File: src/rtl/mc_select_controller_pkg.sv
// Package mc_ctrl_pkg: shared types and constants for the multicycle select
// controller. It holds the FSM state encoding, the opcode and ALU-op constants,
// the control-vector struct passed from the encoder to the top, and the
// is_two_byte() decode helper.
// Optional feature macro: RET_STACK_EN. When it is defined, JSR/RET are real
// instructions. When it is undefined, they decode as NOP.
package mc_ctrl_pkg;

    typedef enum logic [3:0] {
        S_RST  = 4'd0,
        S_F1   = 4'd1,
        S_DEC  = 4'd2,
        S_F2   = 4'd3,
        S_RD   = 4'd4,
        S_WB   = 4'd5,
        S_WR   = 4'd6,
        S_JMP  = 4'd7,
`ifdef RET_STACK_EN
        S_RET  = 4'd8,
`endif
        S_HALT = 4'd9
    } state_t;

    localparam logic [3:0] OP_NOP = 4'h0;
    localparam logic [3:0] OP_LDA = 4'h1;
    localparam logic [3:0] OP_STA = 4'h2;
    localparam logic [3:0] OP_ADD = 4'h3;
    localparam logic [3:0] OP_SUB = 4'h4;
    localparam logic [3:0] OP_AND = 4'h5;
    localparam logic [3:0] OP_NOT = 4'h6;
    localparam logic [3:0] OP_JMP = 4'h7;
    localparam logic [3:0] OP_JZ  = 4'h8;
    localparam logic [3:0] OP_JSR = 4'h9;
    localparam logic [3:0] OP_RET = 4'hA;
    localparam logic [3:0] OP_HLT = 4'hF;

    localparam logic [1:0] ALU_ADD = 2'b00;
    localparam logic [1:0] ALU_SUB = 2'b01;
    localparam logic [1:0] ALU_AND = 2'b10;
    localparam logic [1:0] ALU_NOT = 2'b11;

    typedef struct packed {
        logic       pc_sel_inc;
        logic       pc_sel_jmp;
        logic       pc_sel_ret;
        logic       pc_ld;
        logic       addr_sel_pc;
        logic       addr_sel_ir;
        logic       mem_rd;
        logic       mem_wr;
        logic       ir_hi_ld;
        logic       ir_lo_ld;
        logic       mdr_ld;
        logic       acc_sel_alu;
        logic       acc_sel_mem;
        logic       acc_ld;
        logic [1:0] alu_op;
        logic       ret_ld;
        logic       halted;
    } ctrl_t;

    // Opcodes that carry an operand byte and therefore need the S_F2 fetch.
    function automatic logic is_two_byte(input logic [3:0] op);
        case (op)
            OP_LDA, OP_STA, OP_ADD, OP_SUB, OP_AND, OP_JMP, OP_JZ: return 1'b1;
`ifdef RET_STACK_EN
            OP_JSR: return 1'b1;
`endif
            default: return 1'b0;
        endcase
    endfunction

endpackage

File: src/rtl/mc_select_controller_if.sv
// One-hot select interface between the control FSM and the datapath.
// Modport master: the controller. It receives mem_ready, ir_op and acc_zero,
// and it drives every select, load, strobe and status signal.
// Modport slave: the datapath side, with the directions mirrored.
interface mc_select_controller_if;
    logic       mem_ready;
    logic [3:0] ir_op;
    logic       acc_zero;
    logic       pc_sel_inc;
    logic       pc_sel_jmp;
    logic       pc_sel_ret;
    logic       pc_ld;
    logic       addr_sel_pc;
    logic       addr_sel_ir;
    logic       mem_rd;
    logic       mem_wr;
    logic       ir_hi_ld;
    logic       ir_lo_ld;
    logic       mdr_ld;
    logic       acc_sel_alu;
    logic       acc_sel_mem;
    logic       acc_ld;
    logic [1:0] alu_op;
    logic       ret_ld;
    logic       halted;
    logic       bus_err;

    modport master (
        input  mem_ready, ir_op, acc_zero,
        output pc_sel_inc, pc_sel_jmp, pc_sel_ret, pc_ld, addr_sel_pc, addr_sel_ir,
               mem_rd, mem_wr, ir_hi_ld, ir_lo_ld, mdr_ld, acc_sel_alu, acc_sel_mem,
               acc_ld, alu_op, ret_ld, halted, bus_err
    );

    modport slave (
        output mem_ready, ir_op, acc_zero,
        input  pc_sel_inc, pc_sel_jmp, pc_sel_ret, pc_ld, addr_sel_pc, addr_sel_ir,
               mem_rd, mem_wr, ir_hi_ld, ir_lo_ld, mdr_ld, acc_sel_alu, acc_sel_mem,
               acc_ld, alu_op, ret_ld, halted, bus_err
    );
endinterface

File: src/rtl/mc_select_controller_encoder.sv
// mc_select_encoder: purely combinational decode from (state, opcode, flags)
// to the control vector. Each select group has at most one bit set.
// Ports: state_i (FSM state), ir_op_i (opcode), mem_ready_i, acc_zero_i,
// and ctrl_o (select/enable vector).
// Optional feature macro: RET_STACK_EN (adds the JSR ret_ld and the S_RET decode).
module mc_select_encoder
    import mc_ctrl_pkg::*;
(
    input  state_t     state_i,
    input  logic [3:0] ir_op_i,
    input  logic       mem_ready_i,
    input  logic       acc_zero_i,
    output ctrl_t      ctrl_o
);

    always_comb begin
        ctrl_o = '0;
        case (state_i)
            S_F1, S_F2: begin
                ctrl_o.addr_sel_pc = 1'b1;
                ctrl_o.mem_rd      = 1'b1;
                // Loads fire only in the completing cycle.
                if (mem_ready_i) begin
                    ctrl_o.ir_hi_ld   = (state_i == S_F1);
                    ctrl_o.ir_lo_ld   = (state_i == S_F2);
                    ctrl_o.pc_sel_inc = 1'b1;
                    ctrl_o.pc_ld      = 1'b1;
                end
            end
            S_RD: begin
                ctrl_o.addr_sel_ir = 1'b1;
                ctrl_o.mem_rd      = 1'b1;
                ctrl_o.mdr_ld      = mem_ready_i;
            end
            S_WR: begin
                ctrl_o.addr_sel_ir = 1'b1;
                ctrl_o.mem_wr      = 1'b1;
            end
            S_WB: begin
                ctrl_o.acc_ld = 1'b1;
                case (ir_op_i)
                    OP_LDA: ctrl_o.acc_sel_mem = 1'b1;
                    OP_ADD: begin ctrl_o.acc_sel_alu = 1'b1; ctrl_o.alu_op = ALU_ADD; end
                    OP_SUB: begin ctrl_o.acc_sel_alu = 1'b1; ctrl_o.alu_op = ALU_SUB; end
                    OP_AND: begin ctrl_o.acc_sel_alu = 1'b1; ctrl_o.alu_op = ALU_AND; end
                    OP_NOT: begin ctrl_o.acc_sel_alu = 1'b1; ctrl_o.alu_op = ALU_NOT; end
                    default: ctrl_o.acc_ld = 1'b0;
                endcase
            end
            S_JMP: begin
                // A JZ with acc_zero=0 falls through without touching the PC.
                if (ir_op_i != OP_JZ || acc_zero_i) begin
                    ctrl_o.pc_sel_jmp = 1'b1;
                    ctrl_o.pc_ld      = 1'b1;
                end
`ifdef RET_STACK_EN
                ctrl_o.ret_ld = (ir_op_i == OP_JSR);
`endif
            end
`ifdef RET_STACK_EN
            S_RET: begin
                ctrl_o.pc_sel_ret = 1'b1;
                ctrl_o.pc_ld      = 1'b1;
            end
`endif
            S_HALT: ctrl_o.halted = 1'b1;
            default: ;
        endcase
    end

endmodule

File: src/rtl/mc_select_controller.sv
// mc_select_controller: multicycle control FSM for the accumulator datapath.
// It produces the one-hot (onehot0) mux selects and the load/strobe enables.
// Ports: clk, rst_n (synchronous, active low), and bus (mc_select_controller_if.master).
// Parameter MEM_WAIT_MAX (1..255) is the number of consecutive mem_ready=0 cycles
// that a memory state tolerates before the controller raises the sticky bus_err
// and halts.
// Optional feature macro: RET_STACK_EN enables JSR/RET. When it is undefined,
// both opcodes act as NOP, and pc_sel_ret and ret_ld stay at 0.
module mc_select_controller
    import mc_ctrl_pkg::*;
#(
    parameter int MEM_WAIT_MAX = 15
) (
    input  logic                   clk,
    input  logic                   rst_n,
    mc_select_controller_if.master bus
);

    localparam logic [7:0] WAIT_LAST = 8'(MEM_WAIT_MAX - 1);

    state_t     state_q, state_d;
    logic [7:0] wait_q, wait_d;
    logic       err_q, err_d;
    logic       mem_st;
    ctrl_t      ctrl;

    always_comb begin
        state_d = state_q;
        wait_d  = '0;
        err_d   = err_q;
        mem_st  = 1'b0;
        case (state_q)
            S_RST: state_d = S_F1;
            S_F1: begin
                mem_st = 1'b1;
                if (bus.mem_ready) state_d = S_DEC;
            end
            S_DEC: begin
                case (bus.ir_op)
                    OP_NOP: state_d = S_F1;
                    OP_NOT: state_d = S_WB;
                    OP_HLT: state_d = S_HALT;
`ifdef RET_STACK_EN
                    OP_RET: state_d = S_RET;
`endif
                    default: state_d = is_two_byte(bus.ir_op) ? S_F2 : S_F1;
                endcase
            end
            S_F2: begin
                mem_st = 1'b1;
                if (bus.mem_ready) begin
                    case (bus.ir_op)
                        OP_LDA, OP_ADD, OP_SUB, OP_AND: state_d = S_RD;
                        OP_STA:                         state_d = S_WR;
                        default:                        state_d = S_JMP;
                    endcase
                end
            end
            S_RD: begin
                mem_st = 1'b1;
                if (bus.mem_ready) state_d = S_WB;
            end
            S_WR: begin
                mem_st = 1'b1;
                if (bus.mem_ready) state_d = S_F1;
            end
            S_WB, S_JMP: state_d = S_F1;
`ifdef RET_STACK_EN
            S_RET: state_d = S_F1;
`endif
            S_HALT: state_d = S_HALT;
            default: state_d = S_RST;
        endcase

        // The wait counter only runs while a memory state stalls, and it
        // returns to zero whenever the access completes or the state changes.
        // If mem_ready=1 arrives in the last allowed cycle, the access still
        // completes normally.
        if (mem_st && !bus.mem_ready) begin
            if (wait_q == WAIT_LAST) begin
                err_d   = 1'b1;
                state_d = S_HALT;
            end else begin
                wait_d = wait_q + 8'd1;
            end
        end
    end

    always_ff @(posedge clk) begin
        if (!rst_n) begin
            state_q <= S_RST;
            wait_q  <= '0;
            err_q   <= 1'b0;
        end else begin
            state_q <= state_d;
            wait_q  <= wait_d;
            err_q   <= err_d;
        end
    end

    mc_select_encoder u_enc (
        .state_i     (state_q),
        .ir_op_i     (bus.ir_op),
        .mem_ready_i (bus.mem_ready),
        .acc_zero_i  (bus.acc_zero),
        .ctrl_o      (ctrl)
    );

    assign bus.pc_sel_inc  = ctrl.pc_sel_inc;
    assign bus.pc_sel_jmp  = ctrl.pc_sel_jmp;
    assign bus.pc_sel_ret  = ctrl.pc_sel_ret;
    assign bus.pc_ld       = ctrl.pc_ld;
    assign bus.addr_sel_pc = ctrl.addr_sel_pc;
    assign bus.addr_sel_ir = ctrl.addr_sel_ir;
    assign bus.mem_rd      = ctrl.mem_rd;
    assign bus.mem_wr      = ctrl.mem_wr;
    assign bus.ir_hi_ld    = ctrl.ir_hi_ld;
    assign bus.ir_lo_ld    = ctrl.ir_lo_ld;
    assign bus.mdr_ld      = ctrl.mdr_ld;
    assign bus.acc_sel_alu = ctrl.acc_sel_alu;
    assign bus.acc_sel_mem = ctrl.acc_sel_mem;
    assign bus.acc_ld      = ctrl.acc_ld;
    assign bus.alu_op      = ctrl.alu_op;
    assign bus.ret_ld      = ctrl.ret_ld;
    assign bus.halted      = ctrl.halted;
    assign bus.bus_err     = err_q;

endmodule
File: src/flat_wrapper.sv
// flat-port wrapper written by rule: the top's interface ports become plain ports
module mc_select_controller_flat import mc_ctrl_pkg::*;
#(
    parameter int MEM_WAIT_MAX = 15
)
  (clk, rst_n, bus_mem_ready, bus_ir_op, bus_acc_zero, bus_pc_sel_inc, bus_pc_sel_jmp, bus_pc_sel_ret, bus_pc_ld, bus_addr_sel_pc, bus_addr_sel_ir, bus_mem_rd, bus_mem_wr, bus_ir_hi_ld, bus_ir_lo_ld, bus_mdr_ld, bus_acc_sel_alu, bus_acc_sel_mem, bus_acc_ld, bus_alu_op, bus_ret_ld, bus_halted, bus_bus_err);
  mc_select_controller_if bus_i ();
  input  logic clk;
  input  logic rst_n;
  input wire logic [$bits(bus_i.mem_ready)-1:0] bus_mem_ready;
  input wire logic [$bits(bus_i.ir_op)-1:0] bus_ir_op;
  input wire logic [$bits(bus_i.acc_zero)-1:0] bus_acc_zero;
  output wire logic [$bits(bus_i.pc_sel_inc)-1:0] bus_pc_sel_inc;
  output wire logic [$bits(bus_i.pc_sel_jmp)-1:0] bus_pc_sel_jmp;
  output wire logic [$bits(bus_i.pc_sel_ret)-1:0] bus_pc_sel_ret;
  output wire logic [$bits(bus_i.pc_ld)-1:0] bus_pc_ld;
  output wire logic [$bits(bus_i.addr_sel_pc)-1:0] bus_addr_sel_pc;
  output wire logic [$bits(bus_i.addr_sel_ir)-1:0] bus_addr_sel_ir;
  output wire logic [$bits(bus_i.mem_rd)-1:0] bus_mem_rd;
  output wire logic [$bits(bus_i.mem_wr)-1:0] bus_mem_wr;
  output wire logic [$bits(bus_i.ir_hi_ld)-1:0] bus_ir_hi_ld;
  output wire logic [$bits(bus_i.ir_lo_ld)-1:0] bus_ir_lo_ld;
  output wire logic [$bits(bus_i.mdr_ld)-1:0] bus_mdr_ld;
  output wire logic [$bits(bus_i.acc_sel_alu)-1:0] bus_acc_sel_alu;
  output wire logic [$bits(bus_i.acc_sel_mem)-1:0] bus_acc_sel_mem;
  output wire logic [$bits(bus_i.acc_ld)-1:0] bus_acc_ld;
  output wire logic [$bits(bus_i.alu_op)-1:0] bus_alu_op;
  output wire logic [$bits(bus_i.ret_ld)-1:0] bus_ret_ld;
  output wire logic [$bits(bus_i.halted)-1:0] bus_halted;
  output wire logic [$bits(bus_i.bus_err)-1:0] bus_bus_err;
  assign bus_i.mem_ready = bus_mem_ready;
  assign bus_i.ir_op = bus_ir_op;
  assign bus_i.acc_zero = bus_acc_zero;
  assign bus_pc_sel_inc = bus_i.pc_sel_inc;
  assign bus_pc_sel_jmp = bus_i.pc_sel_jmp;
  assign bus_pc_sel_ret = bus_i.pc_sel_ret;
  assign bus_pc_ld = bus_i.pc_ld;
  assign bus_addr_sel_pc = bus_i.addr_sel_pc;
  assign bus_addr_sel_ir = bus_i.addr_sel_ir;
  assign bus_mem_rd = bus_i.mem_rd;
  assign bus_mem_wr = bus_i.mem_wr;
  assign bus_ir_hi_ld = bus_i.ir_hi_ld;
  assign bus_ir_lo_ld = bus_i.ir_lo_ld;
  assign bus_mdr_ld = bus_i.mdr_ld;
  assign bus_acc_sel_alu = bus_i.acc_sel_alu;
  assign bus_acc_sel_mem = bus_i.acc_sel_mem;
  assign bus_acc_ld = bus_i.acc_ld;
  assign bus_alu_op = bus_i.alu_op;
  assign bus_ret_ld = bus_i.ret_ld;
  assign bus_halted = bus_i.halted;
  assign bus_bus_err = bus_i.bus_err;
  mc_select_controller #(.MEM_WAIT_MAX(MEM_WAIT_MAX)) u_core (.clk(clk), .rst_n(rst_n), .bus(bus_i));
endmodule
File: config.mk
export PLATFORM = ihp-sg13g2
export DESIGN_NAME = mc_select_controller_flat
export DESIGN_NICKNAME = d
export VERILOG_FILES = /design/src/rtl/mc_select_controller_pkg.sv /design/src/rtl/mc_select_controller_if.sv /design/src/rtl/mc_select_controller_encoder.sv /design/src/rtl/mc_select_controller.sv /design/src/flat_wrapper.sv
export SDC_FILE = /design/constraint.sdc
export NUM_CORES = 1
export LEC_CHECK = 0
export BUFFER_PORTS_ARGS = -buffer_cell sg13g2_buf_4
export CORE_AREA = 25 25 88 91
export DETAILED_ROUTE_END_ITERATION = 6
export DIE_AREA = 0 0 113 116
export PLACE_DENSITY = 0.66
export SYNTH_ARGS = -nofsm -noshare
export SYNTH_HDL_FRONTEND = slang
export SYNTH_SLANG_ARGS = --single-unit
File: constraint.sdc
create_clock -name clk -period 2.64 [get_ports clk]
set_input_delay 0.264 -clock clk [delete_from_list [all_inputs] [get_ports clk]]
set_output_delay 0.264 -clock clk [all_outputs]
set_load 0.1 [all_outputs]
Word-level counts from Yosys, hierarchy flattened
Index checks and enable logic that the tools add are counted.

Flip-flop bits (word level): 13. Input port bits: 8. Output and inout bits: 19.

Add/subtract/negate cells: 1. Equality and inequality tests: 19. Muxes and demuxes: 32. Bitwise gates (word level): 2. Reductions and logical operators: 17.

Operators with widths (count): 4-bit by 3-bit equality test with 1-bit output (second input constant) (8); 4-bit case mux with 7 select lines (1); 4-bit two-way mux (6); 1-bit two-way mux (17); 4-bit by 2-bit equality test with 1-bit output (second input constant) (4); 4-bit equality test (second input constant) (3); 4-bit case mux with 3 select lines (1); 3-bit OR reduction (4); 4-bit OR reduction (3); 8-bit by 1-bit adder with 8-bit output (second input constant) (1); 4-bit by 1-bit equality test with 1-bit output (second input constant) (2); 8-bit by 4-bit equality test with 1-bit output (second input constant) (1); 4-bit zero test (2); 7-bit OR reduction (1); 2-bit two-way mux (3); 2-bit case mux with 3 select lines (1); 5-bit two-way mux (1); 5-bit OR reduction (1); 4-bit != test (second input constant) (1); 2-bit case mux with 2 select lines (1); 2-bit OR reduction (2); 1-bit inverter (2); 1-bit case mux with 2 select lines (1); 2-bit AND reduction (1); other kinds (3) (3).

Longest topological paths before layout
Gate-level depths: netlist (run 1).

Depth after elaboration: 10. Mapped depth: 6. Mapped depth without buffers: 6.

Hierarchy
A second synthesis (run 1) with hierarchy kept.

Cells, all modules: 132. Area, all modules: 1850.6 um^2.

By module, submodules not included: mc_select_controller (instances 1, cells each 96, area each 1496.8 um^2, seq. area each 636.9 um^2); mc_select_encoder (instances 1, cells each 36, area each 353.8 um^2, seq. area each 0.0 um^2).

Worst setup path before layout (run 1)
No wires, ideal clock.

Kind: register to output. Start point: reg u_core.state_q[2]. End point: out bus_pc_ld. Arrival time: 1.672 ns. Data required time: 2.376 ns. Path slack: 0.704 ns. Stages on the path, launching flop included: 6. Cell sequence: dfrbpq_1 -> nand2b_2 -> nor2_2 -> nand2_1 -> inv_1 -> or2_1.

Word-level cells in the longest chain between the ends: 3. Elaborated cells on any way between the ends: 5. Those cells by class: eq/ne (3); mux (1); reduce/logical (1).

Ends and longest elaborated chain: from (decl) (line mc_select_controller.sv:21) `state_t state_q, state_d;`; from (signal assigned) (line mc_select_controller.sv:95) `state_q <= state_d;`; 4-bit by 1-bit equality test with 1-bit output or 4-bit by 2-bit equality test with 1-bit output (tied branches) (line mc_select_controller_encoder.sv:18) `case (state_i)`; 2-bit OR reduction (line mc_select_controller_encoder.sv:18); 1-bit case mux with 2 select lines * (line mc_select_controller_encoder.sv:18); to (decl) (line flat_wrapper.sv:16) `output wire logic [$bits(bus_i.pc_ld)-1:0] bus_pc_ld;`.

Mark *: on every way between the ends. The rest lies on a longest branch, timed or not.

Worst setup path in the final report (run 1)
Start point: reg u_core.state_q[3]. End point: out bus_alu_op[1].

Word-level cells in the longest chain between the ends: 2.

Ends and longest elaborated chain: 4-bit by 3-bit equality test with 1-bit output (line mc_select_controller_encoder.sv:18); 5-bit two-way mux (line mc_select_controller_encoder.sv:18); to (decl) (line flat_wrapper.sv:27) `output wire logic [$bits(bus_i.alu_op)-1:0] bus_alu_op;`.

Every way passes these cells.

==> results of run 1 <==
==> final cells by class <==
type	instances	area share [%]
multi-input combinational	92	43.4
sequential	13	30.5
timing repair buffer	27	17.7
tie	15	5.21
inverter	6	1.56
clock buffer	3	1.30
clock inverter	1	0.261
==> cell usage after synthesis, types with 2 or more instances <==
cell type	instances
nand2b_2	2
a21oi_1	9
buf_4	4
nand4_1	2
nor2_1	21
buf_1	2
inv_1	6
xnor2_1	5
nand3_1	6
a22oi_1	2
dfrbpq_1	13
or2_1	4
nor3_1	7
nor2_2	2
nor2b_1	5
and2_1	3
nand2_1	6
o21ai_1	4
xor2_1	4
==> flip-flops by register name (all words and copies together) (netlist names) <==
register,count
u_core.wait_q,8
u_core.state_q,4
u_core.bus.bus_err,1
==> where the power goes <==
group / internal [mW] / switching (mW) / total [mW]
Combinational: 0.0257 / 0.0565 / 0.0822
Clock: 0.0240 / 0.0402 / 0.0644
Sequential: 0.268 / 0.00380 / 0.272
==> cell families after synthesis <==
| logic type | after synthesis | share of synthesized area, % |
|---|---|---|
| other | 2 | 0.872 |
| muxes | 1 | 1.09 |
| buffers and inverters | 12 | 6.33 |
| xor gates and xnor gates | 9 | 7.85 |
| AOI/OAI and AO/OA | 16 | 9.27 |
| DFF | 13 | 38.3 |
| and+or+nand+nor | 66 | 36.3 |
==> how the worst max path moves through the flow <==
| stage | slack [ns] | endpoint |
|---|---|---|
| final | 1.18 | bus_alu_op[1] |
| after global routing | 1.04 | bus_alu_op[1] |
| after CTS | 1.18 | bus_alu_op[1] |
| after detailed placement | 1.36 | bus_pc_ld |
| after global placement | 1.39 | bus_pc_ld |
| after floorplan | 0.70 | bus_pc_ld |
==> metal layers <==
metal	part of all wire [%]	vias up
Metal1	-	465
Metal2	58	349
Metal3	42	0
Metal4	0	0
Metal5	0	-
==> critical path, delay by kind of cell (launching register included) <==
kind	cells	cell delay, ns
and+or+nand+nor	5	0.51
buffers and inverters	2	0.32
DFF	1	0.20
==> per-stage QoR <==
| stage | utilization [%] | setup slack, ns | hold WS, ns |
|---|---|---|---|
| floorplan | - | 0.704 | 0.301 |
| global placement | 51.3 | 1.39 | 0.240 |
| detailed placement | 51.3 | 1.36 | 0.244 |
| CTS | 52.1 | 1.18 | 0.240 |
| global route | 52.1 | 1.04 | 0.238 |
| finish | 52.1 | 1.18 | 0.242 |
==> run metrics, run 1 <==
CTS Hold Buffers Added=0; cell at the root of the clock tree=buf_2; GRT Metal3 Usage=5.40%; Post-Syn Instances=119; CP Launch Type=flop; Well Taps=0; Area contributors post-synth=dfrbpq_1, nor2_1, a21oi_1; ANT nets after route=0; Pwr Density=200 mW/mm^2; crit path from=u_core.state_q[3]; Core ar.=0.00401 sq mm; final number of setup-violating endpoints=0; Clock transition at path regs=0.08 ns; Metal3 Wirelength=1310 microns; min-delay src=rst_n; drt first pass iters=4; #FFs+latches synth=13; slowest CP cell=dfrbpq_1; dpl cell area=0.00206 sq mm; R2R Path End=u_core.state_q[3]; initial antenna violation count=0; row cnt=17; final hold vios=0; RSZ-0062 raised after global routing=no; Placed Instances=153; cell mode on critical path=nand2_1; DIE AREA=0.0131 sq mm; crit path DAT=1.19 ns; post-DP HPWL=2610 microns; via density per instance=5.18; Metal4 wire len=0 microns; Congestion Overflow GR=0; vias in the first global route=888; GR Util Metal4=0%; global routing's busiest layer=Metal2; FF-to-FF Start=u_core.state_q[1]; most common cell after layout, fill and taps aside=buf_4; drt drc=0; Area Growth Syn to Fin=25.5%; Crit. End Element=output port; Synth area leader=dfrbpq_1; first-pass GRT wire length=5230 microns; fmax=686 MHz; static leakage=130 nW; Critical Path RT=2.38 ns; Seq/Total Area, Yosys=38.3%; VDD IR max=0.00147 V; R2R depth=5; critical path class=flop to output port; Port Buffers=24; CP cell instances=buf_1, nor2b_1, nand2_1, nor3_2, nand2_1, nor2_1, buf_4; Design Power=0.418 mW; Top FF cell, synth=dfrbpq_1; Clock Tree Buf Depth=2; commonest non-fill, non-tap cells in the layout=buf_4, nor2_1, dfrbpq_1, tiehi, a21oi_1; cell area after layout=0.00209 sq mm; Hold Crit Depth=3; Post CTS Setup Buffer Count=0; H-tree depth=1; maxcap violations=0; GPL Wtd Cong=0.516; fill count=241; Die Ht=116 microns; Slew Limit Fails=0; worst slew pin tran=0.306 ns; post-route insts no fill=157; WL Metal2=1790 microns; multi-input logic area=907 sq um; Metal2 Resource Use GR=9.00%; Tcrit/Tclk final=55.2%; synthesized area=0.00166 sq mm; Starting Density=41.5%; register area=637 sq um; GRT Overall Usage=3.51%; worst-path maximum fanout=8; clk sinks=13; # diodes=0; skew final=0.00795 ns; via count=814; share of cells above drive strength 1=22.9%; largest net degree at the start of global routing=9; area share of the largest cell type after synthesis=38.3%; IO Pins=27; routed len/inst=19.8 microns; Hold EP=u_core.bus.bus_err; die width=113 microns; CTS buffer count=3; CP peak stage delay=0.20 ns; final wirelength=3100 microns; Syn. warnings=1; Slew headroom=87.8%; internal reg-to-reg setup slack=1.53 ns; Sum Neg Setup Slack=0 ns; Worst-Skew Late Latency=0.18 ns; status=finished clean; crit path time final=1.46 ns; post-synthesis cell type count=31; max-fanout violation count=0; Initial DRC Count=57; post-cts repair resize count=0; TritonCTS clock tree=built; nets=166; syn_area_per_cell=14.0 sq um; Hold Crit Class=input port to flop
No activity file was read; power rests on OpenSTA's default activity.
==> run 2, diff against run 1 <==
- clock period: 2.64 -> 1.4 ns (I/O delays scaled with it)
==> run 2 against run 1 <==
Against the previous run:
- via count rose by 2.0%
- count of clock-buffer cells in the layout unchanged
- final area rose by 1.4%
- clock power rose by 88%
- utilization up 0.72 points
- largest power group unchanged
- global-route usage hardly changed
- highest routed layer is now Metal4
==> run metrics, run 2 (synthesis gave the netlist of run 1 again) <==
TritonCTS clock tree=built; maxcap violations=0 (unchanged); via density per instance=5.29 (+2.0%); cell area after layout=0.00212 sq mm (+1.4%); CP Launch Type=flop; final wirelength=3230 microns (+4.3%); Design Power=0.792 mW (+89%); crit path time final=1.26 ns; Port Buffers=24 (unchanged); critical path class=flop to output port; first-pass GRT wire length=5160 microns (-1.4%); crit path DAT=1.12 ns (-0.07 ns); initial antenna violation count=0 (unchanged); post-DP HPWL=2700 microns (+3.5%); IO Pins=27 (unchanged); dpl cell area=0.00207 sq mm (+0.88%); drt first pass iters=4 (unchanged); max reg flops=8 (unchanged); static leakage=127 nW (-1.8%); Clock transition at path regs=0.08 ns (about the same); routed len/inst=20.6 microns (+4.3%); commonest non-fill, non-tap cells in the layout=buf_4, nor2_1, tiehi; worst slew pin tran=0.327 ns (+0.0214 ns); register area=639 sq um (+0.28%); multi-input logic area=924 sq um (+1.8%); cell at the root of the clock tree=buf_2; GRT Overall Usage=3.56% (+0.047 points); max-fanout violation count=0 (unchanged); final hold vios=0 (unchanged); Starting Density=41.5% (unchanged); nets=166 (unchanged); vias in the first global route=822 (-7.4%); GPL Wtd Cong=0.506 (-2.0%); # diodes=0 (unchanged); Congestion Overflow GR=0 (unchanged); RSZ-0062 raised after global routing=yes; skew final=0.00648 ns (-0.00147 ns); Metal4 wire len=43 microns (+43 microns); CTS Hold Buffers Added=0 (unchanged); Core ar.=0.00401 sq mm (unchanged); Well Taps=0 (unchanged); Tcrit/Tclk final=90.0%; drt drc=0 (unchanged); WL Metal2=1860 microns (+3.7%); VDD IR max=0.00300 V (+100%); most common cell after layout, fill and taps aside=buf_4; via count=830 (+2.0%); share of cells above drive strength 1=26.1% (+3.2 points); Area Growth Syn to Fin=27.3%; die width=113 microns (unchanged); status=finished clean; Layout Utilization=52.8% (+0.72 points); fill count=242 (+0.41%); post-cts repair resize count=0 (unchanged); Slew Limit Fails=0 (unchanged); Metal3 Wirelength=1330 microns (+1.6%); Initial DRC Count=64 (+12%); Hold Crit Class=input port to flop; CTS buffer count=3 (unchanged); Slew headroom=86.9% (-0.85 points); fmax=794 MHz; ANT nets after route=0 (unchanged); row cnt=17 (unchanged); Crit. End Element=output port; clk sinks=13 (unchanged); final number of setup-violating endpoints=0 (unchanged); Die Ht=116 microns (unchanged); largest net degree at the start of global routing=9 (unchanged); Pwr Density=374 mW/mm^2 (+87%); worst-path maximum fanout=6 (-2); Post CTS Setup Buffer Count=0 (unchanged); H-tree depth=1 (unchanged); Biggest register=u_core.wait_q; Critical Path RT=1.26 ns (-1.12 ns); Clock Tree Buf Depth=2 (unchanged); DIE AREA=0.0131 sq mm (unchanged); Worst-Skew Late Latency=0.18 ns (about the same)
run 2: layout make-up:
cell class / count / area share, %
flip-flops and latches: 13 / 30.2
inverters: 6 / 1.63
clock inverters: 1 / 0.257
multi-input cells: 92 / 43.6
repair buffers: 27 / 17.9
tie cells: 15 / 5.14
clock buffers: 3 / 1.29
run 2: final timing paths:
check	from	endpoint	slack [ns]	depth (start not counted)
max	u_core.state_q[2]	bus_alu_op[1]	0.14	6
min	rst_n	u_core.bus.bus_err	0.12	3
min reg2reg	u_core.state_q[3]	u_core.state_q[2]	0.33	1
max reg2reg	u_core.state_q[0]	u_core.wait_q[5]	0.28	4
run 2: per-layer routing:
layer   share of wire, %  up-vias  track usage, %
Metal4               1.3        0               0
Metal3                41       12            5.24
Metal5                 0        -               0
Metal2                57      356            9.42
Metal1                 -      462               -
run 2: report_power, final:
part           switching, mW  internal [mW]
sequential           0.00710          0.505
clock                 0.0760         0.0453
combinational          0.109         0.0492
run 2: worst max-delay path, cell delays in order, from the launching register on:
cell and delay [ns]:
dfrbpq_2 0.23, nor2b_1 0.13, nand2_1 0.11, nor3_2 0.11
nand2_1 0.09, nor2_1 0.08, buf_4 0.18
run 2: stage by stage:
step / hold WS [ns] / setup TNS, ns / worst slack [ns] / std cells
floorplan: 0.225 / -0.859 / -0.285 / 132
global placement: 0.304 / 0 / 0.335 / 153
detailed placement: 0.306 / 0 / 0.310 / 153
CTS: 0.110 / 0 / 0.0924 / 157
global route: 0.100 / -0.0102 / -0.0102 / 157
finish: 0.118 / 0 / 0.140 / 157
